The PDK used here is IHP SG13G2 with a modified .lib file: the timing, capacitance and power values were changed, while the .lef, .gds and wire RC files are unchanged. All results below are for the modified .lib, and differ from what the original PDK gives.

`config.mk`:
```
export PLATFORM = ihp-sg13g2
export DESIGN_NAME = idex_pipe_stage_flat
export DESIGN_NICKNAME = d
export VERILOG_FILES = /design/src/rtl/idex_pkg.sv /design/src/rtl/idex_pipe_stage_if.sv /design/src/rtl/idex_skid_buf.sv /design/src/rtl/idex_pipe_stage.sv /design/src/flat_wrapper.sv
export SDC_FILE = /design/constraint.sdc
export NUM_CORES = 1
export LEC_CHECK = 0
export BUFFER_PORTS_ARGS = -buffer_cell sg13g2_buf_2
export CAP_MARGIN = 15
export CORE_MARGIN = 22
export CORE_UTILIZATION = 52
export CTS_CLUSTER_DIAMETER = 200
export DETAILED_ROUTE_END_ITERATION = 8
export GPL_TIMING_DRIVEN = 0
export LIB_FILES = /design/modified/sg13g2_stdcell_typ_1p20V_25C.lib
export MAX_ROUTING_LAYER = Metal4
export PLACE_DENSITY = 0.81
export SYNTH_ARGS = -nofsm -noshare
export SYNTH_HDL_FRONTEND = slang
export SYNTH_HIERARCHICAL = 1
export SYNTH_SLANG_ARGS = --single-unit
```
`constraint.sdc`:
```
create_clock -name clk -period 2.5 [get_ports clk]
set_input_delay 0.5 -clock clk [delete_from_list [all_inputs] [get_ports clk]]
set_output_delay 0.5 -clock clk [all_outputs]
set_load 0.02 [all_outputs]
```
`src/rtl/idex_pkg.sv`:
```
// Shared definitions for the ID->EX stage: control-bundle width, bit layout and field helpers.
package idex_pkg;

   localparam int unsigned CtrlW      = 12;

   localparam int unsigned CtrlLoad   = 0;
   localparam int unsigned CtrlStore  = 1;
   localparam int unsigned CtrlBranch = 2;
   localparam int unsigned CtrlJal    = 3;
   localparam int unsigned CtrlJalr   = 4;
   localparam int unsigned CtrlOpaPc  = 5;
   localparam int unsigned CtrlOpbImm = 6;
   localparam int unsigned CtrlUseRs1 = 7;
   localparam int unsigned CtrlUseRs2 = 8;

   localparam int unsigned CtrlAluLsb = 9;
   localparam int unsigned CtrlAluW   = 2;
   localparam int unsigned CtrlResLsb = 11;
   localparam int unsigned CtrlResW   = 1;

   typedef logic [CtrlW-1:0] ctrl_t;

   function automatic logic [CtrlAluW-1:0] ctrl_alu(ctrl_t c);
      return c[CtrlAluLsb +: CtrlAluW];
   endfunction

   function automatic logic [CtrlResW-1:0] ctrl_result_src(ctrl_t c);
      return c[CtrlResLsb +: CtrlResW];
   endfunction

endpackage

```
`src/rtl/idex_pipe_stage_if.sv`:
```
// ID->EX stage bus: decode-side request, writeback snoop, flush and EX-side response.
// master = decode/EX environment, slave = the pipeline stage.
interface idex_pipe_stage_if
   import idex_pkg::*;
#(
   parameter int unsigned XLEN   = 32,
   parameter int unsigned RA_W   = 5,
   parameter int unsigned CTRL_W = CtrlW
);
   logic              in_valid;
   logic              in_ready;
   logic [31:0]       in_instr;
   logic [XLEN-1:0]   in_pc;
   logic [XLEN-1:0]   in_pc4;
   logic [XLEN-1:0]   in_rs1_data;
   logic [XLEN-1:0]   in_rs2_data;
   logic [XLEN-1:0]   in_imm;
   logic [CTRL_W-1:0] in_ctrl;

   logic              wb_we;
   logic [RA_W-1:0]   wb_rd;
   logic [XLEN-1:0]   wb_data;

   logic              flush;

   logic              out_valid;
   logic              out_ready;
   logic [XLEN-1:0]   out_op_a;
   logic [XLEN-1:0]   out_op_b;
   logic [XLEN-1:0]   out_store;
   logic [RA_W-1:0]   out_rs1;
   logic [RA_W-1:0]   out_rs2;
   logic [RA_W-1:0]   out_rd;
   logic [XLEN-1:0]   out_pc;
   logic [XLEN-1:0]   out_pc4;
   logic [31:0]       out_instr;
   logic [CTRL_W-1:0] out_ctrl;
   logic              load_use_stall;

   modport master (
      output in_valid, in_instr, in_pc, in_pc4, in_rs1_data, in_rs2_data, in_imm, in_ctrl,
      output wb_we, wb_rd, wb_data, flush, out_ready,
      input  in_ready, out_valid, out_op_a, out_op_b, out_store, out_rs1, out_rs2, out_rd,
      input  out_pc, out_pc4, out_instr, out_ctrl, load_use_stall
   );

   modport slave (
      input  in_valid, in_instr, in_pc, in_pc4, in_rs1_data, in_rs2_data, in_imm, in_ctrl,
      input  wb_we, wb_rd, wb_data, flush, out_ready,
      output in_ready, out_valid, out_op_a, out_op_b, out_store, out_rs1, out_rs2, out_rd,
      output out_pc, out_pc4, out_instr, out_ctrl, load_use_stall
   );

endinterface

```
`src/rtl/idex_skid_buf.sv`:
```
// Generic 2-entry valid/ready skid buffer: a main (output) entry plus one skid entry.
// in_ready is a flop output so the upstream path is never combinational through this block.
module idex_skid_buf #(
   parameter int unsigned W = 8
) (
   input  logic         clk,
   input  logic         rst,
   input  logic         flush,
   input  logic         in_valid,
   output logic         in_ready,
   input  logic [W-1:0] in_data,
   output logic         out_valid,
   input  logic         out_ready,
   output logic [W-1:0] out_data
);

   logic         main_valid_q, main_valid_d;
   logic         skid_valid_q, skid_valid_d;
   logic [W-1:0] main_q, main_d;
   logic [W-1:0] skid_q, skid_d;
   logic         in_fire, out_fire;

   assign in_ready  = ~skid_valid_q;
   assign out_valid = main_valid_q;
   assign out_data  = main_q;

   always_comb begin
      main_valid_d = main_valid_q;
      skid_valid_d = skid_valid_q;
      main_d       = main_q;
      skid_d       = skid_q;
      in_fire      = in_valid & ~skid_valid_q;
      out_fire     = main_valid_q & out_ready;

      if (flush) begin
         main_valid_d = 1'b0;
         skid_valid_d = 1'b0;
      end else if (skid_valid_q) begin
         // Skid full means in_ready is low; only the drain side can move.
         if (out_fire) begin
            main_d       = skid_q;
            skid_valid_d = 1'b0;
         end
      end else if (main_valid_q && !out_fire) begin
         if (in_fire) begin
            skid_d       = in_data;
            skid_valid_d = 1'b1;
         end
      end else begin
         main_valid_d = in_fire;
         if (in_fire) begin
            main_d = in_data;
         end
      end
   end

   always_ff @(posedge clk) begin
      if (rst) begin
         main_valid_q <= 1'b0;
         skid_valid_q <= 1'b0;
         main_q       <= '0;
         skid_q       <= '0;
      end else begin
         main_valid_q <= main_valid_d;
         skid_valid_q <= skid_valid_d;
         main_q       <= main_d;
         skid_q       <= skid_d;
      end
   end

endmodule

```
`src/rtl/idex_pipe_stage.sv`:
```
// ID->EX pipeline stage: operand select, load-use interlock and skid-buffered capture.
// Optional writeback bypass at capture when IDEX_WB_BYPASS_EN is defined.
module idex_pipe_stage
   import idex_pkg::*;
#(
   parameter int unsigned XLEN   = 32,
   parameter int unsigned RA_W   = 5,
   parameter int unsigned CTRL_W = CtrlW
) (
   input logic              clk,
   input logic              rst,
   idex_pipe_stage_if.slave bus
);

   localparam int unsigned PW = 32 + 5 * XLEN + 3 * RA_W + CTRL_W;

   logic [RA_W-1:0] rs1, rs2, rd;
   logic [XLEN-1:0] rs1_val, rs2_val, op_a, op_b;
   logic            use_rs1, use_rs2, lu_hit;
   logic            lu_pend_q;
   logic [RA_W-1:0] lu_rd_q;
   logic            buf_in_valid, buf_out_valid, out_fire, out_is_load;
   logic [PW-1:0]   buf_in_data, buf_out_data;

   assign rs1 = bus.in_instr[15 +: RA_W];
   assign rs2 = bus.in_instr[20 +: RA_W];
   assign rd  = bus.in_instr[7 +: RA_W];

`ifdef IDEX_WB_BYPASS_EN
   assign rs1_val = (bus.wb_we && (bus.wb_rd != '0) && (bus.wb_rd == rs1)) ?
                    bus.wb_data : bus.in_rs1_data;
   assign rs2_val = (bus.wb_we && (bus.wb_rd != '0) && (bus.wb_rd == rs2)) ?
                    bus.wb_data : bus.in_rs2_data;
`else
   logic unused_wb;
   assign unused_wb = ^{bus.wb_we, bus.wb_rd, bus.wb_data};
   assign rs1_val   = bus.in_rs1_data;
   assign rs2_val   = bus.in_rs2_data;
`endif

   assign op_a    = bus.in_ctrl[CtrlOpaPc] ? bus.in_pc : rs1_val;
   assign op_b    = bus.in_ctrl[CtrlOpbImm] ? bus.in_imm : rs2_val;
   assign use_rs1 = bus.in_ctrl[CtrlUseRs1];
   assign use_rs2 = bus.in_ctrl[CtrlUseRs2];

   // lu_rd_q can never be x0 while lu_pend_q is set, but keep the x0 guard explicit.
   assign lu_hit = lu_pend_q &
                   ((use_rs1 & (rs1 != '0) & (rs1 == lu_rd_q)) |
                    (use_rs2 & (rs2 != '0) & (rs2 == lu_rd_q)));

   assign bus.load_use_stall = lu_hit & bus.in_valid;
   assign buf_in_valid       = bus.in_valid & ~lu_hit & ~bus.flush;
   assign buf_in_data        = {bus.in_instr, bus.in_pc, bus.in_pc4, op_a, op_b, rs2_val,
                                rs1, rs2, rd, bus.in_ctrl};

   idex_skid_buf #(
      .W (PW)
   ) u_skid (
      .clk       (clk),
      .rst       (rst),
      .flush     (bus.flush),
      .in_valid  (buf_in_valid),
      .in_ready  (bus.in_ready),
      .in_data   (buf_in_data),
      .out_valid (buf_out_valid),
      .out_ready (bus.out_ready),
      .out_data  (buf_out_data)
   );

   assign {bus.out_instr, bus.out_pc, bus.out_pc4, bus.out_op_a, bus.out_op_b, bus.out_store,
           bus.out_rs1, bus.out_rs2, bus.out_rd, bus.out_ctrl} = buf_out_data;
   assign bus.out_valid = buf_out_valid;

   assign out_fire    = buf_out_valid & bus.out_ready;
   assign out_is_load = out_fire & bus.out_ctrl[CtrlLoad] & (bus.out_rd != '0);

   always_ff @(posedge clk) begin
      if (rst) begin
         lu_pend_q <= 1'b0;
         lu_rd_q   <= '0;
      end else begin
         lu_pend_q <= out_is_load & ~bus.flush;
         if (out_is_load) begin
            lu_rd_q <= bus.out_rd;
         end
      end
   end

endmodule

```
`src/flat_wrapper.sv`:
```
// flat-port wrapper written by rule: the top's interface ports become plain ports
module idex_pipe_stage_flat import idex_pkg::*;
#(
   parameter int unsigned XLEN   = 32,
   parameter int unsigned RA_W   = 5,
   parameter int unsigned CTRL_W = CtrlW
)
  (clk, rst, bus_in_valid, bus_in_instr, bus_in_pc, bus_in_pc4, bus_in_rs1_data, bus_in_rs2_data, bus_in_imm, bus_in_ctrl, bus_wb_we, bus_wb_rd, bus_wb_data, bus_flush, bus_out_ready, bus_in_ready, bus_out_valid, bus_out_op_a, bus_out_op_b, bus_out_store, bus_out_rs1, bus_out_rs2, bus_out_rd, bus_out_pc, bus_out_pc4, bus_out_instr, bus_out_ctrl, bus_load_use_stall);
  idex_pipe_stage_if #(.XLEN(XLEN), .RA_W(RA_W), .CTRL_W(CTRL_W)) bus_i ();
  input logic clk;
  input logic rst;
  input wire logic [$bits(bus_i.in_valid)-1:0] bus_in_valid;
  input wire logic [$bits(bus_i.in_instr)-1:0] bus_in_instr;
  input wire logic [$bits(bus_i.in_pc)-1:0] bus_in_pc;
  input wire logic [$bits(bus_i.in_pc4)-1:0] bus_in_pc4;
  input wire logic [$bits(bus_i.in_rs1_data)-1:0] bus_in_rs1_data;
  input wire logic [$bits(bus_i.in_rs2_data)-1:0] bus_in_rs2_data;
  input wire logic [$bits(bus_i.in_imm)-1:0] bus_in_imm;
  input wire logic [$bits(bus_i.in_ctrl)-1:0] bus_in_ctrl;
  input wire logic [$bits(bus_i.wb_we)-1:0] bus_wb_we;
  input wire logic [$bits(bus_i.wb_rd)-1:0] bus_wb_rd;
  input wire logic [$bits(bus_i.wb_data)-1:0] bus_wb_data;
  input wire logic [$bits(bus_i.flush)-1:0] bus_flush;
  input wire logic [$bits(bus_i.out_ready)-1:0] bus_out_ready;
  output wire logic [$bits(bus_i.in_ready)-1:0] bus_in_ready;
  output wire logic [$bits(bus_i.out_valid)-1:0] bus_out_valid;
  output wire logic [$bits(bus_i.out_op_a)-1:0] bus_out_op_a;
  output wire logic [$bits(bus_i.out_op_b)-1:0] bus_out_op_b;
  output wire logic [$bits(bus_i.out_store)-1:0] bus_out_store;
  output wire logic [$bits(bus_i.out_rs1)-1:0] bus_out_rs1;
  output wire logic [$bits(bus_i.out_rs2)-1:0] bus_out_rs2;
  output wire logic [$bits(bus_i.out_rd)-1:0] bus_out_rd;
  output wire logic [$bits(bus_i.out_pc)-1:0] bus_out_pc;
  output wire logic [$bits(bus_i.out_pc4)-1:0] bus_out_pc4;
  output wire logic [$bits(bus_i.out_instr)-1:0] bus_out_instr;
  output wire logic [$bits(bus_i.out_ctrl)-1:0] bus_out_ctrl;
  output wire logic [$bits(bus_i.load_use_stall)-1:0] bus_load_use_stall;
  assign bus_i.in_valid = bus_in_valid;
  assign bus_i.in_instr = bus_in_instr;
  assign bus_i.in_pc = bus_in_pc;
  assign bus_i.in_pc4 = bus_in_pc4;
  assign bus_i.in_rs1_data = bus_in_rs1_data;
  assign bus_i.in_rs2_data = bus_in_rs2_data;
  assign bus_i.in_imm = bus_in_imm;
  assign bus_i.in_ctrl = bus_in_ctrl;
  assign bus_i.wb_we = bus_wb_we;
  assign bus_i.wb_rd = bus_wb_rd;
  assign bus_i.wb_data = bus_wb_data;
  assign bus_i.flush = bus_flush;
  assign bus_i.out_ready = bus_out_ready;
  assign bus_in_ready = bus_i.in_ready;
  assign bus_out_valid = bus_i.out_valid;
  assign bus_out_op_a = bus_i.out_op_a;
  assign bus_out_op_b = bus_i.out_op_b;
  assign bus_out_store = bus_i.out_store;
  assign bus_out_rs1 = bus_i.out_rs1;
  assign bus_out_rs2 = bus_i.out_rs2;
  assign bus_out_rd = bus_i.out_rd;
  assign bus_out_pc = bus_i.out_pc;
  assign bus_out_pc4 = bus_i.out_pc4;
  assign bus_out_instr = bus_i.out_instr;
  assign bus_out_ctrl = bus_i.out_ctrl;
  assign bus_load_use_stall = bus_i.load_use_stall;
  idex_pipe_stage #(.XLEN(XLEN), .RA_W(RA_W), .CTRL_W(CTRL_W)) u_core (.clk(clk), .rst(rst), .bus(bus_i));
endmodule
```
`ihp-sg13g2_excerpts/config.mk`:
```
# Excerpt of ihp-sg13g2/config.mk
# The design's config.mk overrides what is set with ?=.
export DONT_USE_CELLS += \
sg13g2_lgcp_1 \
sg13g2_sighold \
sg13g2_slgcp_1 \
sg13g2_dfrbp_2
export CORE_MARGIN ?= 17.5
export PLACE_DENSITY ?= 0.65
export MIN_ROUTING_LAYER    ?= Metal2
export MAX_ROUTING_LAYER    ?= Metal5
```
`ihp-sg13g2_excerpts/tech.lef`:
```
# Excerpt of ihp-sg13g2/lef/sg13g2_tech.lef
LAYER Metal2
  TYPE ROUTING ;
  DIRECTION VERTICAL ;
  PITCH 0.48 ;
  WIDTH 0.20 ;
END Metal2
LAYER Metal3
  TYPE ROUTING ;
  DIRECTION HORIZONTAL ;
  PITCH 0.42 ;
  WIDTH 0.20 ;
END Metal3
LAYER Metal4
  TYPE ROUTING ;
  DIRECTION VERTICAL ;
  PITCH 0.48 ;
  WIDTH 0.20 ;
END Metal4
LAYER Metal5
  TYPE ROUTING ;
  DIRECTION HORIZONTAL ;
  PITCH 0.42 ;
  WIDTH 0.20 ;
END Metal5
# Excerpt of ihp-sg13g2/lef/sg13g2_stdcell.lef
SITE CoreSite
  CLASS CORE ;
  SIZE 0.48 BY 3.78 ;
END CoreSite
```
`ihp-sg13g2_excerpts/setRC.tcl`:
```
# Excerpt of ihp-sg13g2/setRC.tcl
# kohm/um and pF/um, for estimates until the routed wires are extracted.
set_layer_rc -layer Metal2 -resistance 2.53519E-03 -capacitance 1.69121E-04
set_layer_rc -layer Metal3 -resistance 1.54329E-03 -capacitance 1.82832E-04
set_layer_rc -layer Metal4 -resistance 6.31424E-04 -capacitance 1.66454E-04
set_layer_rc -layer Metal5 -resistance 6.84051E-04 -capacitance 8.57431E-05
set_wire_rc -signal -resistance 2.07259E-03 -capacitance 1.73072E-04
set_wire_rc -clock -resistance 2.48603E-03 -capacitance 1.44812E-04
```
`ihp-sg13g2_excerpts/modified/cells.lib`:
```
/* modified .lib (not the original values) */
/* An excerpt, not the whole library; the values are the modified ones that the flow read. It holds,
   for a selection of cell families, the type with the most total area after synthesis of the first
   run. Some cells of the worst setup path after synthesis of the first run are included. Delay
   tables are given for some arcs of that path, cut to the rows and columns near its slews and
   loads. Of an arc's conditions, only those that set its delay on the path are kept. Further tables
   are examples, with their first few index points only. Everything else is left out. */
/* /design/modified/sg13g2_stdcell_typ_1p20V_25C.lib (modified) */
library (sg13g2_stdcell_typ_1p20V_25C) {
  delay_model : table_lookup;
  capacitive_load_unit (1,pf);
  leakage_power_unit : "1pW";
  time_unit : "1ns";
  voltage_unit : "1V";
  nom_voltage : 1.2;
  power_lut_template (POWER_7x7ds1) {
    variable_1 : input_transition_time;
    variable_2 : total_output_net_capacitance;
  }
  lu_table_template (TIMING_DELAY_7x7ds1) {
    variable_1 : input_net_transition;
    variable_2 : total_output_net_capacitance;
  }
  power_lut_template (passive_POWER_7x1ds1) {
    variable_1 : input_transition_time;
  }
  cell (sg13g2_a21oi_1) {
    area : 9.072;
    cell_leakage_power : 154.544;
    pin (Y) {
      direction : "output";
      function : "!((A1*A2)+B1)";
      timing () {
        related_pin : "A1";
        timing_sense : negative_unate;
        timing_type : combinational;
        cell_rise (TIMING_DELAY_7x7ds1) {
          index_1 ("0.0186, 0.0966, 0.174");
          index_2 ("0.001, 0.0234, 0.039");
          values ( \
            "0.0708344, 0.269842, 0.405791", \
            "0.109698, 0.318855, 0.455445", \
            "0.130972, 0.360063, 0.498391" \
          );
        }
      }
    }
    pin (A1) {
      direction : "input";
      capacitance : 0.00379754;
    }
    pin (A2) {
      direction : "input";
      capacitance : 0.00384236;
    }
    pin (B1) {
      direction : "input";
      capacitance : 0.00362665;
    }
  }
  cell (sg13g2_and4_1) {
    area : 14.5152;
    cell_leakage_power : 142.794;
    pin (X) {
      direction : "output";
      function : "(A*B*C*D)";
      timing () {
        related_pin : "D";
        timing_sense : positive_unate;
        timing_type : combinational;
        cell_rise (TIMING_DELAY_7x7ds1) {
          index_1 ("0.0186, 0.0966");
          index_2 ("0.001, 0.0234, 0.039");
          values ( \
            "0.18576, 0.295945, 0.356496", \
            "0.222933, 0.333628, 0.39401" \
          );
        }
      }
    }
    pin (A) {
      direction : "input";
      capacitance : 0.00213279;
    }
    pin (B) {
      direction : "input";
      capacitance : 0.00224621;
    }
    pin (C) {
      direction : "input";
      capacitance : 0.00224207;
    }
    pin (D) {
      direction : "input";
      capacitance : 0.00224924;
    }
  }
  cell (sg13g2_buf_16) {
    area : 45.36;
    cell_leakage_power : 886.65;
    pin (X) {
      direction : "output";
      function : "A";
    }
    pin (A) {
      direction : "input";
      capacitance : 0.0180729;
    }
  }
  cell (sg13g2_buf_8) {
    area : 23.5872;
    pin (X) {
      direction : "output";
      function : "A";
      timing () {
        related_pin : "A";
        timing_sense : positive_unate;
        timing_type : combinational;
        cell_rise (TIMING_DELAY_7x7ds1) {
          index_1 ("0.0966, 0.174, 0.3294");
          index_2 ("0.001, 0.1872, 0.312");
          values ( \
            "0.140518, 0.251543, 0.317119", \
            "0.177414, 0.291384, 0.35682", \
            "0.230766, 0.35143, 0.416337" \
          );
        }
      }
    }
    pin (A) {
      direction : "input";
      capacitance : 0.00907973;
    }
  }
  cell (sg13g2_dfrbpq_1) {
    area : 48.9888;
    cell_leakage_power : 428.833;
    pin (Q) {
      direction : "output";
      function : "IQ";
      timing () {
        related_pin : "CLK";
        timing_sense : non_unate;
        timing_type : rising_edge;
        cell_rise (TIMING_DELAY_7x7ds1) {
          index_1 ("0.0186, 0.0966, 0.174");
          index_2 ("0.001, 0.0234, 0.039");
          values ( \
            "0.24541, 0.347843, 0.415849", \
            "0.304396, 0.407732, 0.47592", \
            "0.344697, 0.447843, 0.516013" \
          );
        }
      }
    }
    pin (CLK) {
      direction : "input";
      capacitance : 0.00288047;
      internal_power () {
        rise_power (passive_POWER_7x1ds1) {
          index_1 ("0.0186, 0.0966, 0.174");
          values ( \
            "0.00894791, 0.00863501, 0.00865639" \
          );
        }
      }
    }
    pin (D) {
      direction : "input";
      capacitance : 0.0014764;
    }
    pin (RESET_B) {
      direction : "input";
      capacitance : 0.00529013;
    }
    ff (IQ,IQN) {
      clear : "RESET_B'";
      clocked_on : "CLK";
      next_state : "D";
    }
  }
  cell (sg13g2_inv_1) {
    area : 5.4432;
    cell_leakage_power : 51.6626;
    pin (Y) {
      direction : "output";
      function : "!(A)";
      timing () {
        related_pin : "A";
        timing_sense : negative_unate;
        timing_type : combinational;
        cell_rise (TIMING_DELAY_7x7ds1) {
          index_1 ("0.0186, 0.0966, 0.174");
          index_2 ("0.001, 0.0234, 0.039");
          values ( \
            "0.0294075, 0.121403, 0.183236", \
            "0.0569618, 0.182152, 0.246449", \
            "0.0707268, 0.230273, 0.302069" \
          );
        }
      }
    }
    pin (A) {
      direction : "input";
      capacitance : 0.00338359;
    }
  }
  cell (sg13g2_mux2_1) {
    area : 18.144;
    cell_leakage_power : 179.827;
    pin (X) {
      direction : "output";
      function : "(!S*A0)+(S*A1)";
      timing () {
        related_pin : "S";
        timing_sense : negative_unate;
        timing_type : combinational;
        when : "(A0 * !A1)";
        cell_fall (TIMING_DELAY_7x7ds1) {
          index_1 ("0.0186, 0.0966");
          index_2 ("0.001, 0.0234");
          values ( \
            "0.153854, 0.227199", \
            "0.190911, 0.264177" \
          );
        }
      }
      internal_power () {
        related_pin : "S";
        rise_power (POWER_7x7ds1) {
          index_1 ("0.0186, 0.0966, 0.174");
          index_2 ("0.001, 0.0234");
          values ( \
            "0.00953061, 0.00993024", \
            "0.0094347, 0.00981407", \
            "0.00940194, 0.00970697" \
          );
        }
      }
    }
    pin (A0) {
      direction : "input";
      capacitance : 0.00361472;
    }
    pin (A1) {
      direction : "input";
      capacitance : 0.00374999;
    }
    pin (S) {
      direction : "input";
      capacitance : 0.0065654;
    }
  }
  cell (sg13g2_nand2b_1) {
    area : 9.072;
    cell_leakage_power : 91.3188;
    pin (Y) {
      direction : "output";
      function : "!(!A_N*B)";
    }
    pin (A_N) {
      direction : "input";
      capacitance : 0.00282515;
    }
    pin (B) {
      direction : "input";
      capacitance : 0.00381197;
    }
  }
  cell (sg13g2_nand3_1) {
    area : 9.072;
    pin (Y) {
      direction : "output";
      function : "!(A*B*C)";
      timing () {
        related_pin : "A";
        timing_sense : negative_unate;
        timing_type : combinational;
        cell_rise (TIMING_DELAY_7x7ds1) {
          index_1 ("0.0966, 0.174, 0.3294");
          index_2 ("0.001, 0.0234, 0.039");
          values ( \
            "0.059646, 0.160165, 0.214166", \
            "0.0738614, 0.201493, 0.261717", \
            "0.0925268, 0.265889, 0.341472" \
          );
        }
      }
    }
    pin (A) {
      direction : "input";
      capacitance : 0.00362851;
    }
    pin (B) {
      direction : "input";
      capacitance : 0.00379196;
    }
    pin (C) {
      direction : "input";
      capacitance : 0.00375375;
    }
  }
  cell (sg13g2_nor2b_1) {
    area : 9.072;
    cell_leakage_power : 153.704;
    pin (Y) {
      direction : "output";
      function : "!(A+!B_N)";
      internal_power () {
        related_pin : "B_N";
        rise_power (POWER_7x7ds1) {
          index_1 ("0.0186, 0.0966, 0.174");
          index_2 ("0.001, 0.0234, 0.039");
          values ( \
            "0.00419121, 0.00435187, 0.0043404", \
            "0.0040955, 0.00430116, 0.00439115", \
            "0.00406347, 0.00425236, 0.00425892" \
          );
        }
      }
    }
    pin (A) {
      direction : "input";
      capacitance : 0.00277731;
    }
    pin (B_N) {
      direction : "input";
      capacitance : 0.00215263;
    }
  }
  cell (sg13g2_nor4_1) {
    area : 10.8864;
    pin (Y) {
      direction : "output";
      function : "!(A+B+C+D)";
      timing () {
        related_pin : "A";
        timing_sense : negative_unate;
        timing_type : combinational;
        cell_rise (TIMING_DELAY_7x7ds1) {
          index_1 ("0.0186, 0.0966");
          index_2 ("0.001, 0.0234");
          values ( \
            "0.21436, 0.707814", \
            "0.261148, 0.756045" \
          );
        }
      }
    }
    pin (A) {
      direction : "input";
      capacitance : 0.00283741;
    }
    pin (B) {
      direction : "input";
      capacitance : 0.00285285;
    }
    pin (C) {
      direction : "input";
      capacitance : 0.00282371;
    }
    pin (D) {
      direction : "input";
      capacitance : 0.00269096;
    }
  }
  cell (sg13g2_nor4_2) {
    area : 21.7728;
    pin (Y) {
      direction : "output";
      function : "!(A+B+C+D)";
      timing () {
        related_pin : "D";
        timing_sense : negative_unate;
        timing_type : combinational;
        cell_rise (TIMING_DELAY_7x7ds1) {
          index_1 ("0.0186, 0.0966");
          index_2 ("0.001, 0.0468, 0.078");
          values ( \
            "0.115192, 0.628841, 0.970556", \
            "0.160094, 0.676232, 1.01927" \
          );
        }
      }
    }
    pin (A) {
      direction : "input";
      capacitance : 0.00547094;
    }
    pin (B) {
      direction : "input";
      capacitance : 0.0054313;
    }
    pin (C) {
      direction : "input";
      capacitance : 0.00538846;
    }
    pin (D) {
      direction : "input";
      capacitance : 0.00525727;
    }
  }
  cell (sg13g2_o21ai_1) {
    area : 9.072;
    cell_leakage_power : 81.0496;
    pin (Y) {
      direction : "output";
      function : "!((A1+A2)*B1)";
      timing () {
        related_pin : "A2";
        timing_sense : negative_unate;
        timing_type : combinational;
        cell_fall (TIMING_DELAY_7x7ds1) {
          index_1 ("0.174, 0.3294");
          index_2 ("0.001, 0.0234");
          values ( \
            "0.136241, 0.35775", \
            "0.163446, 0.442018" \
          );
        }
      }
    }
    pin (A1) {
      direction : "input";
      capacitance : 0.003911;
    }
    pin (A2) {
      direction : "input";
      capacitance : 0.0038751;
    }
    pin (B1) {
      direction : "input";
      capacitance : 0.00372317;
    }
  }
  cell (sg13g2_or4_1) {
    area : 14.5152;
    cell_leakage_power : 98.0461;
    pin (X) {
      direction : "output";
      function : "(A+B+C+D)";
      timing () {
        related_pin : "A";
        timing_sense : positive_unate;
        timing_type : combinational;
        cell_rise (TIMING_DELAY_7x7ds1) {
          index_1 ("0.0186, 0.0966, 0.174");
          index_2 ("0.001, 0.0234, 0.039");
          values ( \
            "0.10808, 0.219506, 0.290202", \
            "0.177008, 0.288189, 0.358909", \
            "0.224638, 0.337795, 0.408258" \
          );
        }
      }
    }
    pin (A) {
      direction : "input";
      capacitance : 0.00266549;
    }
    pin (B) {
      direction : "input";
      capacitance : 0.00257206;
    }
    pin (C) {
      direction : "input";
      capacitance : 0.00253832;
    }
    pin (D) {
      direction : "input";
      capacitance : 0.00245376;
    }
  }
  cell (sg13g2_tiehi) {
    area : 7.2576;
    cell_leakage_power : 52.8402;
    pin (L_HI) {
      direction : "output";
      function : "1";
    }
  }
  cell (sg13g2_xor2_1) {
    area : 14.5152;
    cell_leakage_power : 181.121;
    pin (X) {
      direction : "output";
      function : "(A^B)";
      timing () {
        related_pin : "A";
        timing_sense : non_unate;
        timing_type : combinational;
        cell_rise (TIMING_DELAY_7x7ds1) {
          index_1 ("0.0186, 0.0966");
          index_2 ("0.001, 0.0234, 0.039");
          values ( \
            "0.0933747, 0.303161, 0.446842", \
            "0.13887, 0.35579, 0.499939" \
          );
        }
      }
    }
    pin (A) {
      direction : "input";
      capacitance : 0.0064347;
    }
    pin (B) {
      direction : "input";
      capacitance : 0.00575188;
    }
  }
}
```
The following results are with the modified .lib, not the original.
# Word level (Yosys, flattened, before mapping)
# Cells that the tools add are included.
[classes]
n_mux = 10
bitwise = 18
reduce_logical = 10
n_eq_ne = 4
[op_table]
columns = ["cell", "n"]
rows = [
  ["two-way mux 219 bit", 4],
  ["two-way mux 32 bit", 2],
  ["nonzero test 5 bit", 3],
  ["AND 1 bit", 13],
  ["equality test 5 bit", 2],
  ["AND reduction 4 bit", 2],
  ["two-way mux 1 bit", 4],
  ["inverter 1 bit", 4],
  ["inequality test 2 x 1 -> 1 bit (second input constant)", 1],
  ["inequality test 2 bit (second input constant)", 1],
  ["AND reduction 2 bit", 1],
  ["nonzero test 2 bit", 1],
  ["OR reduction 2 bit", 1],
  ["logical AND 1 bit", 1],
  ["zero test 1 bit", 1],
  ["bitwise OR 1 bit", 1],
]
[totals]
inputBits = 247
word_cells = 48
out_inout_bits = 222
register_bits = 446

# Longest topological paths before layout
# Gate-level depths: netlist of the first run.
[logic_depth]
word_depth = 12
ltp_mapped = 10
ltp_nobuf = 7

# Modules after synthesis
# The synthesis of the first run kept the hierarchy.
[modules_own_cells]
columns = ["mod", "cells_each", "n_inst", "area_per_inst_um2", "seq_area_each_um2"]
rows = [
  ["idex_skid_buf", 2403, 1, 44129.8, 21555.1],
  ["idex_pipe_stage", 123, 1, 1966.7, 293.9],
]

# Worst setup path before layout of the first run
# Ideal clock, no wire load.
[synth_path]
kind = "input -> register"
startpoint = "input port bus_in_instr[20]"
endpoint = "register u_core.u_skid.skid_q[100]"
path_slack_ns = -0.102
required_ns = 2.306
n_path_buf = 3
setup_time_ns = 0.194
t_arrival_ns = 2.408
cell_stages = 10
path_cell_list = "nor4_1 > o21ai_1 > nand3_1 > and4_1 > nand2_2 > nor4_2 > buf_8 > buf_16 > buf_16 > mux2_1"
[synth_between]
elab_chain_len = 10
word_cells_on_any_way = 11
cone_classes = "eq/ne: 1; bitwise: 8; reduce/logical: 2"
[synth_rtl]
columns = ["item", "line", "rtl"]
rows = [
  ["start: declaration", "flat_wrapper.sv:13", "input wire logic [$bits(bus_i.in_instr)-1:0] bus_in_instr;"],
  ["nonzero test 5 bit", "idex_pipe_stage.sv:49", "(use_rs2 & (rs2 != '0) & (rs2 == lu_rd_q)));"],
  ["AND 1 bit", "idex_pipe_stage.sv:49", ""],
  ["AND 1 bit (*)", "idex_pipe_stage.sv:49", ""],
  ["bitwise OR 1 bit (*)", "idex_pipe_stage.sv:48", "((use_rs1 & (rs1 != '0) & (rs1 == lu_rd_q)) |"],
  ["AND 1 bit (*)", "idex_pipe_stage.sv:47", "assign lu_hit = lu_pend_q &"],
  ["inverter 1 bit (*)", "idex_pipe_stage.sv:52", "assign buf_in_valid = bus.in_valid & ~lu_hit & ~bus.flush;"],
  ["AND 1 bit (*) (2 in a row)", "idex_pipe_stage.sv:52", ""],
  ["via u_core.buf_in_valid", "idex_pipe_stage.sv:22", "logic buf_in_valid, buf_out_valid, out_fire, out_is_load;"],
  ["AND 1 bit (*)", "idex_skid_buf.sv:32", "in_fire = in_valid & ~skid_valid_q;"],
  ["AND reduction 4 bit (no line) (*)", "n/a", ""],
  ["end signal: assignment", "idex_skid_buf.sv:67", "skid_q <= skid_d;"],
  ["end: declaration", "idex_skid_buf.sv:20", "logic [W-1:0] skid_q, skid_d;"],
]
# Mark *: on every way through the listed nets, which the timed path passes. The rest lies on a longest branch.
# A chain may end at the register's enable or synchronous reset.

# Worst setup path after layout of the first run
[layout_path]
startpoint = "register u_core.lu_rd_q[4]"
endpoint = "register u_core.u_skid.skid_q[20]"
[layout_between]
elab_chain_len = 9
word_cells_on_any_way = 11
cone_classes = "eq/ne: 2; bitwise: 8; reduce/logical: 1"
[layout_rtl]
columns = ["item", "line", "rtl"]
rows = [
  ["start: declaration", "idex_pipe_stage.sv:21", "logic [RA_W-1:0] lu_rd_q;"],
  ["start signal: assignment", "idex_pipe_stage.sv:84", "lu_rd_q <= bus.out_rd;"],
  ["equality test 5 bit (on tied branches)", "idex_pipe_stage.sv:48, idex_pipe_stage.sv:49", ""],
  ["AND 1 bit (on tied branches)", "idex_pipe_stage.sv:48, idex_pipe_stage.sv:49", ""],
  ["bitwise OR 1 bit (*)", "idex_pipe_stage.sv:48", ""],
  ["AND 1 bit (*)", "idex_pipe_stage.sv:47", ""],
  ["inverter 1 bit (*)", "idex_pipe_stage.sv:52", ""],
  ["AND 1 bit (*) (2 in a row)", "idex_pipe_stage.sv:52", ""],
  ["via u_core.buf_in_valid", "idex_pipe_stage.sv:22", ""],
  ["AND 1 bit (*)", "idex_skid_buf.sv:32", ""],
  ["AND reduction 4 bit (no line) (*)", "n/a", ""],
]
# Marks and branches as above.

# Use of the excerpt's cells after synthesis of the first run
[synth_cells_by_type]
columns = ["cell_type", "n", "area_um2"]
rows = [
  ["dfrbpq_1", 446, 21849.0],
  ["mux2_1", 503, 9126.4],
  ["nor2b_1", 657, 5960.3],
  ["a21oi_1", 223, 2023.1],
  ["nand2b_1", 223, 2023.1],
  ["buf_16", 20, 907.2],
  ["buf_8", 32, 754.8],
  ["xor2_1", 6, 87.1],
  ["and4_1", 3, 43.5],
  ["inv_1", 5, 27.2],
  ["o21ai_1", 3, 27.2],
  ["nor4_1", 2, 21.8],
  ["nor4_2", 1, 21.8],
  ["nand3_1", 2, 18.1],
  ["or4_1", 1, 14.5],
  ["tiehi", 2, 14.5],
  ["other types (13)", 397, 3176.9],
  ["all cells", 2526, 46096.5],
]

# Worst setup path after synthesis of the first run, arc by arc
# Ideal clock, no wire load.
[synth_launch]
kind = "input -> register"
port_arrival_ns = 0.5000
[synth_arcs]
columns = ["cell_type", "pins", "edge_in_out", "input_transition_ns", "fanout", "load_pF", "arc_delay_ns", "t_out_ns"]
rows = [
  ["nor4_1", "A->Y", "fall->rise", 0.0000, 1, 0.0041, 0.2713, 0.7713],
  ["o21ai_1", "A2->Y", "rise->fall", 0.2413, 1, 0.0036, 0.1764, 0.9477],
  ["nand3_1", "A->Y", "fall->rise", 0.1074, 2, 0.0062, 0.0858, 1.0335],
  ["and4_1", "D->X", "rise->rise", 0.0675, 3, 0.0151, 0.2788, 1.3123],
  ["nand2_2", "B->Y", "rise->fall", 0.1132, 2, 0.0088, 0.0968, 1.4092],
  ["nor4_2", "D->Y", "fall->rise", 0.0581, 1, 0.0092, 0.2305, 1.6396],
  ["buf_8", "A->X", "rise->rise", 0.2615, 7, 0.0920, 0.2650, 1.9047],
  ["buf_16", "A->X", "rise->rise", 0.0994, 8, 0.1470, 0.1858, 2.0905],
  ["buf_16", "A->X", "rise->rise", 0.0790, 10, 0.0663, 0.1473, 2.2378],
  ["mux2_1", "S->X", "rise->fall", 0.0492, 1, 0.0015, 0.1700, 2.4078],
]
[synth_path_end]
t_arrival_ns = 2.4078
required_ns = 2.3060
path_slack_ns = -0.1018

The following results are with the modified .lib, not the original.
==> results of run 1 <==
-- sequential cells by signal, summed over array words and instances, names as in the netlist --
register / cells
u_core/u_skid/out_data: 219
u_core/lu_pend_q: 1
u_core/u_skid/out_valid: 1
u_core/u_skid/skid_valid_q: 1
u_core/lu_rd_q: 5
u_core/u_skid/skid_q: 219
-- timing repair --
item                                    in CTS  in global routing
hold buffers                                 0                  0
pin swaps                                    8                  5
cloned                                       0                  0
endpoints found under the setup margin     435                435
endpoints found under the hold margin        0                  0
setup buffers                               56                 12
gates resized for setup                    266                 45
-- per-layer routing --
layer   part of all wire [%]  vias to the layer above  global-route usage [%]
Metal1                     -                    10600                       -
Metal2                    53                     9846                    32.4
Metal3                    43                      690                    19.9
Metal4                   4.6                        0                   0.741
Metal5                     0                        -                       -
-- placed cells by master (no fill, tap or decap), types with 171 or more instances in the layout --
cell type | Yosys | layout
nand2b_1 | 223 | 223
buf_16 | 20 | 171
buf_2 | 93 | 525
nor2b_1 | 657 | 657
dfrbpq_1 | 446 | 442
a21oi_1 | 223 | 222
nand2_1 | 225 | 225
tiehi | 2 | 446
buf_1 | 53 | 205
mux2_1 | 503 | 503
-- critical path, delay by kind of cell, from the launching register on --
| kind | cells | cell delay, ps |
|---|---|---|
| and+or+nand+nor | 5 | 1090 |
| buffers and inverters | 4 | 760 |
| DFF | 1 | 310 |
| muxes | 1 | 200 |
| AOI/OAI and AO/OA | 1 | 190 |
-- area by class of cell --
type / count / area [sq um]
flip-flops and latches: 446 / 21900
tie cells: 446 / 3240
clock inverters: 1 / 7.26
clock buffers: 65 / 2950
repair buffers: 687 / 8860
multi-input cells: 1865 / 21200
fillers: 3859 / 26300
inverters: 5 / 27.2
plain buffers: 200 / 3290
-- final timing paths --
kind / to / slack, ps / cells past startpoint
max reg2reg: u_core/u_skid/skid_q[20] / -250 / 11
max: u_core/u_skid/skid_q[20] / -250 / 11
min reg2reg: u_core/lu_rd_q[2] / 560 / 2
min: u_core/u_skid/skid_valid_q / 350 / 2
-- where the power goes --
group          internal (mW)  switching, mW
clock network           4.96           2.20
logic                  0.854          0.797
registers               7.93         0.0468
-- cell families after synthesis --
| kind of cell | Yosys count | share of synthesized area (%) |
|---|---|---|
| AO/OA/AOI/OAI | 230 | 4.55 |
| XOR/XNOR | 8 | 0.252 |
| buffers and inverters | 213 | 6.64 |
| flip-flops | 446 | 47.4 |
| multiplexers | 503 | 19.8 |
| other | 2 | 0.0315 |
| AND/OR/NAND/NOR | 1124 | 21.3 |
-- per-stage QoR --
step | cell area (sq um) | util [%] | TNS, ps | hold WS [ps]
after CTS | 61100 | 69.7 | -75550 | 280
after detailed placement | 54600 | 62.3 | -402560 | 553
after global placement | 53200 | 60.7 | -185600 | 549
after global routing | 61400 | 70.0 | -109890 | 291
after floorplan | 49300 | - | -13910 | 496
final | 61400 | 70.0 | -51750 | 355
==> results by group, run 1 <==
Critical path
  • Critical path's largest stage delay: approximately 320 ps
  • Worst path cell trace: nor4_2 > o21ai_1 > nand3_1 > and4_2 > nand2_2 > nor4_2 > buf_8 > buf_2 > buf_8 > buf_8 > mux2_1
  • Critical path peak fanout: 8
  • FF-to-FF Start: u_core/lu_rd_q[4]
  • CP Data Required Time: around 2800 ps
  • Crit path capture type: register
  • Worst path slowest cell: nor4_2
  • Critical path origin: u_core/lu_rd_q[4]
  • CP Launch Type: register
  • Crit path kind: reg -> reg
  • Most used cell, CP: buf_8
  • Arrival @ worst endpoint: between 3000 and 4000 ps

Die
  • Die area: 0.117 sq mm
  • DIE WIDTH: around 340 um
  • Core area: approximately 0.09 sq mm
  • IO Pins: approximately 470
  • Initial Utilization: a little over half
  • Rows: ~80
  • Die height: 342 um
  • Tap Cells: 0

Detailed routing
  • Per-cell routed wire length: about 32 um
  • Metal3 WL: about 51 mm
  • Metal4 WL: around 5.4 mm
  • DRC: 0
  • Metal2 WL: roughly 63 mm
  • Via count: between 20k and 25k
  • Via density: between 5 and 6
  • Antenna-violating nets left: 0
  • Initial DRC Count: around 1.2k
  • Drt total wl: between 100 and 150 mm
  • Drt pass-1 iters: 5

Global routing
  • Grt total ovfl: 0
  • Vias in the first global route: roughly 22k
  • GRT Overall Usage: between 10% and 20%
  • Largest net degree at the start of global routing: 9
  • Initial antenna violation count: 0
  • First-pass GRT wire length: approximately 170 mm

Timing
  • Fmax: ~360 MHz
  • Final Hold Viols: 0
  • Slew @ Worst Pin: 628 ps
  • Slew Limit Fails: 0
  • Max-fanout violation count: 0
  • Worst clock skew: approximately 12 ps
  • RSZ-0062 raised after global routing: yes
  • # setup viols final: 408
  • Tmin final: around 2700 ps
  • Rel. slew slack: between 70% and 80%
  • Final setup margin: -247 ps
  • Final period utilization: 110%

Run
  • MaxCap Viol Count: 0

Worst hold path
  • Hold_sp: bus_out_ready
  • Worst hold-check path type: in -> reg

Place
  • Port bufs: 430
  • Pre-CTS WS: -1690 ps
  • Inst Count DP: around 3.6k
  • DP Wirelength: just over 90 mm
  • GPL Wtd Cong: slightly above 0.7

Yosys
  • Area share of the largest cell type after synthesis: 47.4%
  • Largest area contributor in the netlist: dfrbpq_1
  • Warnings from Yosys: 5
  • Post-synth cell types: 29
  • Avg Cell Area, Syn: 18.2 sq um
  • Most frequent cell after synthesis: nor2b_1
  • Synth top cells by count: 657 x nor2b_1, 503 x mux2_1, 446 x dfrbpq_1
  • Cells after synthesis: around 2.5k
  • Synth Cell Area: 0.0461 sq mm
  • Post-synthesis register bit count: 446
  • Largest cells by area after synthesis: dfrbpq_1 47%, mux2_1 20%, nor2b_1 13%, a21oi_1 4.4%, nand2b_1 4.4%
  • Most common flop cell mapped by yosys: dfrbpq_1
  • Seq/Total Area, Yosys: 47.4%

Layout
  • Final Net Count: about 4.0k
  • Area Overhead vs Synth: 33.3%
  • Share of cells above drive strength 1: 20.5%
  • Finished Layout Cells: approximately 3.7k
  • Diodes inserted: 0

Power
  • Leakage: 1870 nW
  • P per Cell Area: approximately 270 mW/mm^2
  • Total power: 16.8 mW
  • VDD IR max: approximately 5300 uV

Clock network
  • Clock Sinks: approximately 450
  • CTS tree: built
  • Clk slew on worst S/H paths: approximately 40 ps
  • Worst-case clock buffer depth: 3
  • Worst skew pair latency: about 500 ps
  • CTS H-Tree Depth: 3
  • CTS buffer count: 65
  • CTS root buf: buf_16

Outcome
  • Status: finished, violations left
  • Failing checks: setup timing
(Power assumes the default switching activity.)
==> inputs of run 2 (changes only) <==
--- a/config.mk
+++ b/config.mk
@@ -8,13 +8,14 @@
 export BUFFER_PORTS_ARGS = -buffer_cell sg13g2_buf_2
 export CAP_MARGIN = 15
 export CORE_MARGIN = 22
-export CORE_UTILIZATION = 52
+export CORE_UTILIZATION = 53
+export CTS_BUF_LIST = sg13g2_buf_4
 export CTS_CLUSTER_DIAMETER = 200
 export DETAILED_ROUTE_END_ITERATION = 8
 export GPL_TIMING_DRIVEN = 0
 export LIB_FILES = /design/modified/sg13g2_stdcell_typ_1p20V_25C.lib
 export MAX_ROUTING_LAYER = Metal4
-export PLACE_DENSITY = 0.81
+export PLACE_DENSITY = 0.82
 export SYNTH_ARGS = -nofsm -noshare
 export SYNTH_HDL_FRONTEND = slang
 export SYNTH_HIERARCHICAL = 1
The following results are with the modified .lib, not the original.
==> run 2 against run 1 <==
The flow still finishes with violations (setup timing). Count of clock-buffer cells in the layout stayed put. Clock power shrank 59%. Sequential cell count did not move. Highest routed layer unchanged. Critical path type unchanged. Cell count increased by 0.78%.
==> results by group, run 2 (synthesized netlist as in run 1, its figures left out) <==
Clock network
  • Worst skew pair latency: 790 ps (was 490 ps)
  • CTS tree: built (unchanged)
  • CTS root buf: buf_4 (was buf_16)
  • Worst-case clock buffer depth: 3 (unchanged)
  • CTS H-Tree Depth: 3 (unchanged)
  • Clock Sinks: 446 (unchanged)
  • CTS buffer count: 65 (unchanged)
  • Clk slew on worst S/H paths: 90 ps (was 40 ps)

Detailed routing
  • Metal4 WL: 5.26 mm (was 5.43 mm)
  • Metal2 WL: 60.9 mm (was 62.7 mm)
  • Via count: 20.8k (was 21.1k)
  • Drt total wl: 116 mm (was 119 mm)
  • Drt pass-1 iters: 5 (unchanged)
  • Metal3 WL: 50.1 mm (was 51.1 mm)
  • Per-cell routed wire length: 31.1 um (was 32.1 um)
  • Initial DRC Count: 1107 (was 1225)
  • Antenna-violating nets left: 0 (unchanged)
  • Via density: 5.56 (was 5.69)
  • DRC: 0 (unchanged)

Layout
  • Fillers: 3820 (was 3859)
  • Area Overhead vs Synth: 30.6% (was 33.3%)
  • Most common cell after layout, fill and taps aside: nor2b_1 (unchanged)
  • Finished Layout Cells: 3744 (was 3715)
  • Share of cells above drive strength 1: 20.6% (was 20.5%)
  • Commonest non-fill, non-tap cells in the layout: 657 x nor2b_1, 521 x buf_2, 503 x mux2_1 (was 657 x nor2b_1, 525 x buf_2, 503 x mux2_1)
  • Final Net Count: 3992 (was 3963)
  • Diodes inserted: 0 (unchanged)

Critical path
  • R2R depth: 12 (was 11)
  • FF-to-FF Start: u_core/lu_rd_q[4] (unchanged)
  • Worst path cell trace: nor4_2 > o21ai_1 > nand3_1 > and4_2 > nand2_2 > nor4_2 > buf_8 > buf_16 > buf_16 > buf_16 > buf_16 > mux2_1 (was nor4_2 > o21ai_1 > nand3_1 > and4_2 > nand2_2 > nor4_2 > buf_8 > buf_2 > buf_8 > buf_8 > mux2_1)
  • Worst reg2reg path endpoint: u_core/u_skid/skid_q[208] (was u_core/u_skid/skid_q[20])
  • Critical Path Sink: u_core/u_skid/skid_q[208] (was u_core/u_skid/skid_q[20])
  • Critical path peak fanout: 8 (unchanged)
  • Crit path capture type: register (unchanged)
  • CP Launch Type: register (unchanged)
  • Arrival @ worst endpoint: 3360 ps (was 3040 ps)
  • Most used cell, CP: buf_16 (was buf_8)
  • Crit path kind: reg -> reg (unchanged)
  • Critical path's largest stage delay: 370 ps (was 320 ps)
  • Critical path origin: u_core/lu_rd_q[4] (unchanged)
  • CP Data Required Time: 3090 ps (was 2790 ps)
  • Worst path slowest cell: dfrbpq_2 (was nor4_2)
  • R2r setup slk: -260 ps (was -250 ps)

Die
  • Die height: 339 um (was 342 um)
  • Die area: 0.115 sq mm (was 0.117 sq mm)
  • IO Pins: 469 (unchanged)
  • Tap Cells: 0 (unchanged)
  • Core area: 0.0858 sq mm (was 0.0877 sq mm)
  • DIE WIDTH: 339 um (was 342 um)
  • Initial Utilization: 53.7% (was 52.5%)
  • Rows: 77 (was 78)

Global routing
  • Initial antenna violation count: 0 (unchanged)
  • GRT Overall Usage: 17.5% (was 17.8%)
  • Largest net degree at the start of global routing: 9 (unchanged)
  • Grt total ovfl: 0 (unchanged)
  • First-pass GRT wire length: 167 mm (was 172 mm)
  • Vias in the first global route: 21.6k (was 21.8k)

Power
  • Leakage: 1790 nW (was 1870 nW)
  • P_int: 9.98 mW (was 13.7 mW)
  • P per Cell Area: 208 mW/mm^2 (was 273 mW/mm^2)
  • Total power: 12.5 mW (was 16.8 mW)
  • VDD IR max: 3890 uV (was 5270 uV)
  • Switching Share: 20.1% (was 18.1%)
  • Flop pwr share: 63.0% (was 47.5%)
  • Net Switching: 2.51 mW (was 3.04 mW)
  • Comb pwr share: 13.5% (was 9.8%)
  • Clock Power Share: 23.5% (was 42.6%)

Timing
  • Rel. slew slack: 71.2% (was 74.9%)
  • # setup viols final: 430 (was 408)
  • Worst clock skew: 35.2 ps (was 11.6 ps)
  • Slew Limit Fails: 0 (unchanged)
  • Max-fanout violation count: 0 (unchanged)
  • Final period utilization: 111% (was 110%)
  • Final setup margin: -264 ps (was -247 ps)
  • Fmax: 362 MHz (was 364 MHz)
  • Setup_tns: -72880 ps (was -51750 ps)
  • Slew @ Worst Pin: 723 ps (was 628 ps)
  • Tmin final: 2760 ps (was 2750 ps)
  • Final Hold Viols: 0 (unchanged)
  • RSZ-0062 raised after global routing: yes (unchanged)

Run
  • MaxCap Viol Count: 0 (unchanged)

Place
  • DP Wirelength: 89.4 mm (was 90.7 mm)
  • Port bufs: 430 (unchanged)
  • GPL Wtd Cong: 0.717 (was 0.712)
  • Inst Count DP: 3594 (unchanged)

Worst hold path
  • Worst hold-check path type: in -> reg (unchanged)

Outcome
  • Status: finished, violations left (unchanged)
  • Failing checks: setup timing (unchanged)
[run 2: cell types whose count changed in the layout (fill, tap and decap cells not counted), sizes merged]
| cell | previous run | this run |
|---|---|---|
| buf | 952 | 972 |
| dlygate4sd3 | 0 | 9 |
[run 2: repair_timing]
action | CTS | global route
hold buffers | 1 | 8
setup buffers | 59 | 35
resized for setup | 291 | 68
pin swaps | 10 | 6
endpoints found under the setup margin | 434 | 438
hold endpoints to repair | 1 | 8
[run 2: critical path: cells and delay by family (launching register included)]
kind,cells,cell delay (ps)
and+or+nand+nor,5,1050
buffers and inverters,5,770
DFF,1,370
AOI/OAI and AO/OA,1,190
muxes,1,190
[run 2: how the worst min path moves through the flow]
stage                     cells after the start                        from                   endpoint
after floorplan                               2           u_core/lu_rd_q[2]          u_core/lu_rd_q[2]
after global placement                        2  u_core/u_skid/out_data[15]          u_core/lu_rd_q[3]
after detailed placement                      2  u_core/u_skid/out_data[15]          u_core/lu_rd_q[3]
after CTS                                     2                         rst          u_core/lu_rd_q[3]
after global routing                          3              bus_in_pc4[21]  u_core/u_skid/skid_q[144]
final                                         3             bus_in_instr[4]  u_core/u_skid/skid_q[191]
[run 2: power by group through the flow]
stage	logic, mW	clock network [mW]	registers (mW)
2_1_floorplan	0.783	0	8.13
3_3_place_gp	1.33	0	8.07
3_5_place_dp	1.41	0	8.08
4_1_cts	1.62	2.93	7.87
5_1_grt	1.79	3.18	7.86
6_report	1.68	2.94	7.87
[run 2: per-layer routing]
metal | part of all wire [%] | vias to the layer above | GRT usage (%)
Metal1 | - | 10600 | -
Metal2 | 52 | 9579 | 30.8
Metal3 | 43 | 580 | 20.0
Metal4 | 4.5 | 0 | 0.955
Metal5 | 0 | - | -
[run 2: per-stage QoR]
step                hold WS, ps  cell area [sq um]  utilization (%)  setup slack [ps]
CTS                        1.17              59500             69.4              -351
finish                      120              60200             70.2              -264
detailed placement          521              54600             63.7             -1630
global placement            505              53200             62.1              -577
global route               3.26              60200             70.2              -399
floorplan                   496              49300                -             -84.3
[run 2: cell type report]
cell class | instances | area [sq um] | share of cell area (%)
buffer | 194 | 3030 | 5.03
inverter | 5 | 32.7 | 0.0543
tie | 446 | 3240 | 5.38
sequential | 446 | 21900 | 36.3
timing repair buffer | 722 | 9870 | 16.4
clock inverter | 1 | 7.26 | 0.0121
multi-input combinational | 1865 | 21200 | 35.2
clock buffer | 65 | 943 | 1.57
==> inputs of run 3 (changes only) <==
--- a/config.mk
+++ b/config.mk
@@ -5,10 +5,11 @@
 export SDC_FILE = /design/constraint.sdc
 export NUM_CORES = 1
 export LEC_CHECK = 0
+export ABC_CLOCK_PERIOD_IN_PS = 2500
 export BUFFER_PORTS_ARGS = -buffer_cell sg13g2_buf_2
 export CAP_MARGIN = 15
 export CORE_MARGIN = 22
-export CORE_UTILIZATION = 53
+export CORE_UTILIZATION = 52
 export CTS_BUF_LIST = sg13g2_buf_4
 export CTS_CLUSTER_DIAMETER = 200
 export DETAILED_ROUTE_END_ITERATION = 8
@@ -18,5 +19,4 @@
 export PLACE_DENSITY = 0.82
 export SYNTH_ARGS = -nofsm -noshare
 export SYNTH_HDL_FRONTEND = slang
-export SYNTH_HIERARCHICAL = 1
 export SYNTH_SLANG_ARGS = --single-unit
The following results are with the modified .lib, not the original.
==> run 3 against run 2 <==
The flow finishes with violations (fanout limit, setup timing). Worst hold slack got worse by 66 ps. Core utilization increased by 2.9 points. Total power fell by 1.2%. Count of clock-buffer cells in the layout stayed put. Worst setup slack got worse by 150 ps. Via count rose by 3.8%. Wire length rose by 2.2%. Sequential cell count down 30. Synthesized cell count fell by 4.4%. Clock power is 3% lower. Cell count down 3.2%. Non-clock buffer count is 57 higher. Critical endpoint is now bus_load_use_stall. Largest power group unchanged.
==> results by group, run 3 <==
Outcome
  • Status: finished, violations left (unchanged)
  • Failing checks: fanout limit, setup timing (was setup timing)

Yosys
  • Avg Cell Area, Syn: 17.2 sq um (was 18.2 sq um)
  • Seq/Total Area, Yosys: 48.9% (was 47.4%)
  • Area share of the largest cell type after synthesis: 48.9% (was 47.4%)
  • Largest cells by area after synthesis: dfrbpq_1 49%, mux2_1 12%, nand2_1 7.2%, nand3b_1 6.2%, a21oi_1 4.6% (was dfrbpq_1 47%, mux2_1 20%, nor2b_1 13%, a21oi_1 4.4%, nand2b_1 4.4%)
  • Post-synthesis mux area share: 11.7% (was 19.8%)
  • Warnings from Yosys: 1 (was 5)
  • Post-synthesis xor/xnor area fraction: 0.279% (was 0.252%)
  • Most common flop cell mapped by yosys: dfrbpq_1 (unchanged)
  • Post-synthesis register bit count: 416 (was 446)
  • Synth Cell Area: 0.0416 sq mm (was 0.0461 sq mm)
  • Largest family of logic cells by synthesized area: simple AND/OR/NAND/NOR gates (unchanged)
  • Post-synth cell types: 29 (unchanged)
  • Most frequent cell after synthesis: dfrbpq_1 (was nor2b_1)
  • Largest area contributor in the netlist: dfrbpq_1 (unchanged)
  • Cells after synthesis: 2416 (was 2526)
  • Synth top cells by count: 416 x dfrbpq_1, 414 x nand2_1, 268 x mux2_1 (was 657 x nor2b_1, 503 x mux2_1, 446 x dfrbpq_1)
  • Simple-Gate Fraction of Synth Area: 23.1% (was 21.3%)
  • Compound-Gate Fraction of Synth Area: 9.15% (was 4.55%)

Critical path
  • Arrival @ worst endpoint: 2410 ps (was 3360 ps)
  • R2r setup slk: -360 ps (was -260 ps)
  • Critical path peak fanout: 3 (was 8)
  • FF-to-FF Start: u_core.lu_rd_q[2] (was u_core/lu_rd_q[4])
  • CP Launch Type: register (unchanged)
  • R2R depth: 13 (was 12)
  • Worst reg2reg path endpoint: u_core.u_skid.out_data[137] (was u_core/u_skid/skid_q[208])
  • Crit path kind: reg -> out (was reg -> reg)
  • CP Data Required Time: 2000 ps (was 3090 ps)
  • Crit path capture type: output pin (was register)

Layout
  • Share of cells above drive strength 1: 19.7% (was 20.6%)
  • Fin util: 73.1% (was 70.2%)
  • Finished Layout Cells: 3625 (was 3744)
  • Final Net Count: 3869 (was 3992)
  • FF/Latch Area: 0.0204 sq mm (was 0.0219 sq mm)
  • Most common cell after layout, fill and taps aside: buf_2 (was nor2b_1)
  • Fillers: 3323 (was 3820)
  • Area of the multi-input gates: 0.0184 sq mm (was 0.0212 sq mm)
  • Commonest non-fill, non-tap cells in the layout: 434 x buf_2, 416 x tiehi, 414 x nand2_1 (was 657 x nor2b_1, 521 x buf_2, 503 x mux2_1)
  • Final instance area: 0.0578 sq mm (was 0.0602 sq mm)
  • Area Overhead vs Synth: 38.8% (was 30.6%)

Worst hold path
  • WHS Path Cells: 3 (unchanged)
  • Hold Path End: u_core.u_skid.skid_q[149] (was u_core/u_skid/skid_q[191])
  • Worst hold-check path type: in -> reg (unchanged)
  • Hold_sp: bus_in_pc4[26] (was bus_in_instr[4])

Place
  • GPL Wtd Cong: 0.760 (was 0.717)
  • Post-DP Area: 0.0499 sq mm (was 0.0546 sq mm)
  • Inst Count DP: 3452 (was 3594)
  • Port bufs: 420 (was 430)
  • DP Wirelength: 91.1 mm (was 89.4 mm)

Die
  • DIE WIDTH: 327 um (was 339 um)
  • Initial Utilization: 52.6% (was 53.7%)
  • Die area: 0.107 sq mm (was 0.115 sq mm)
  • Tap Cells: 0 (unchanged)
  • Rows: 74 (was 77)
  • Die height: 327 um (was 339 um)
  • IO Pins: 469 (unchanged)
  • Core area: 0.0791 sq mm (was 0.0858 sq mm)

Clock network
  • CTS tree: built (unchanged)
  • CTS buffer count: 61 (was 65)
  • CTS H-Tree Depth: 3 (unchanged)
  • Clk slew on worst S/H paths: 100 ps (was 90 ps)
  • Worst-case clock buffer depth: 3 (unchanged)
  • Clock Sinks: 416 (was 446)
  • CTS root buf: buf_4 (unchanged)
  • Worst skew pair latency: 750 ps (was 790 ps)

Timing
  • Max-fanout violation count: 1 (was 0)
  • Tmin final: 2910 ps (was 2760 ps)
  • # setup viols final: 399 (was 430)
  • Final Hold Viols: 0 (unchanged)
  • Worst clock skew: 37.0 ps (was 35.2 ps)
  • Final period utilization: 116% (was 111%)
  • Rel. slew slack: 75.6% (was 71.2%)
  • Slew @ Worst Pin: 613 ps (was 723 ps)
  • Final setup margin: -410 ps (was -264 ps)
  • RSZ-0062 raised after global routing: yes (unchanged)
  • Slew Limit Fails: 0 (unchanged)
  • Setup_tns: -83990 ps (was -72880 ps)
  • Fmax: 344 MHz (was 362 MHz)

Detailed routing
  • Via density: 5.96 (was 5.56)
  • Per-cell routed wire length: 32.8 um (was 31.1 um)
  • Antenna-violating nets left: 0 (unchanged)
  • Via count: 21.6k (was 20.8k)
  • Drt total wl: 119 mm (was 116 mm)
  • Initial DRC Count: 1414 (was 1107)
  • Drt pass-1 iters: 5 (unchanged)
  • DRC: 0 (unchanged)

Run
  • MaxCap Viol Count: 0 (unchanged)

Global routing
  • Grt total ovfl: 0 (unchanged)
  • Largest net degree at the start of global routing: 11 (was 9)
  • GRT Overall Usage: 18.9% (was 17.5%)
  • First-pass GRT wire length: 168 mm (was 167 mm)
  • Vias in the first global route: 21.5k (was 21.6k)
  • Initial antenna violation count: 1 (was 0)

Power
  • Leakage: 1530 nW (was 1790 nW)
  • Total power: 12.3 mW (was 12.5 mW)
  • VDD IR max: 5580 uV (was 3890 uV)
  • P per Cell Area: 213 mW/mm^2 (was 208 mW/mm^2)
## run 3: repair_timing
item                                    in CTS  in global routing
hold endpoints to repair                     1                 22
hold buffers                                 1                 22
resized for setup                          439                142
endpoints found under the setup margin     409                409
setup buffers                               71                 58
pin swaps                                   54                117
## run 3: cell type report
cell class                 instances  share of cell area, %
antenna                            1                0.00942
buffer                           217                   5.87
clock buffer                      65                   1.63
inverter                           4                 0.0597
multi-input combinational       1750                   31.9
sequential                       416                   35.3
tie                              416                   5.22
timing repair buffer             756                   20.1
## run 3: power by group
| group | switching (mW) | internal, mW |
|---|---|---|
| sequential | 0.0746 | 7.37 |
| combinational | 0.922 | 1.12 |
| clock | 1.59 | 1.26 |
| total | 2.58 | 9.75 |
## run 3: cell families (layout without fill, tap and decap cells)
group,after synthesis,in the layout
AOI/OAI and AO/OA,419,419
xor gates and xnor gates,8,8
buffers and inverters,249,1042
DFF,416,416
muxes,268,268
other,1,417
and+or+nand+nor,1055,1055
## run 3: per-layer routing
metal   up-vias  global-route usage [%]  wire (um)
Metal5        -                       -          0
Metal4        0                   0.632       7500
Metal3      983                    21.4      51300
Metal2    10200                    34.1      60000
Metal1    10400                       -          -
## run 3: worst max-delay path by stage
stage,depth (start not counted),to,start
6_report,6,bus_load_use_stall,u_core.lu_rd_q[2]
5_1_grt,6,bus_load_use_stall,u_core.lu_rd_q[2]
4_1_cts,6,bus_load_use_stall,u_core.lu_rd_q[2]
3_5_place_dp,13,u_core.u_skid.out_data[141],bus_in_instr[22]
3_3_place_gp,10,u_core.u_skid.skid_q[85],bus_in_instr[23]
2_1_floorplan,11,u_core.u_skid.out_data[63],bus_in_instr[23]
## run 3: worst max-delay path: stages (launching register included)
cell      delay, ps
dfrbpq_2        360
xor2_1          230
nor3_2          280
nand3_1         240
and2_2          210
nor2b_2         150
buf_2           220
## run 3: through the flow
stage | setup WS, ps | hold WS (ps)
floorplan | 11.9 | 441
global placement | -345 | 464
detailed placement | -1830 | 487
CTS | -395 | 0.458
global route | -587 | -17.1
finish | -410 | 54.0
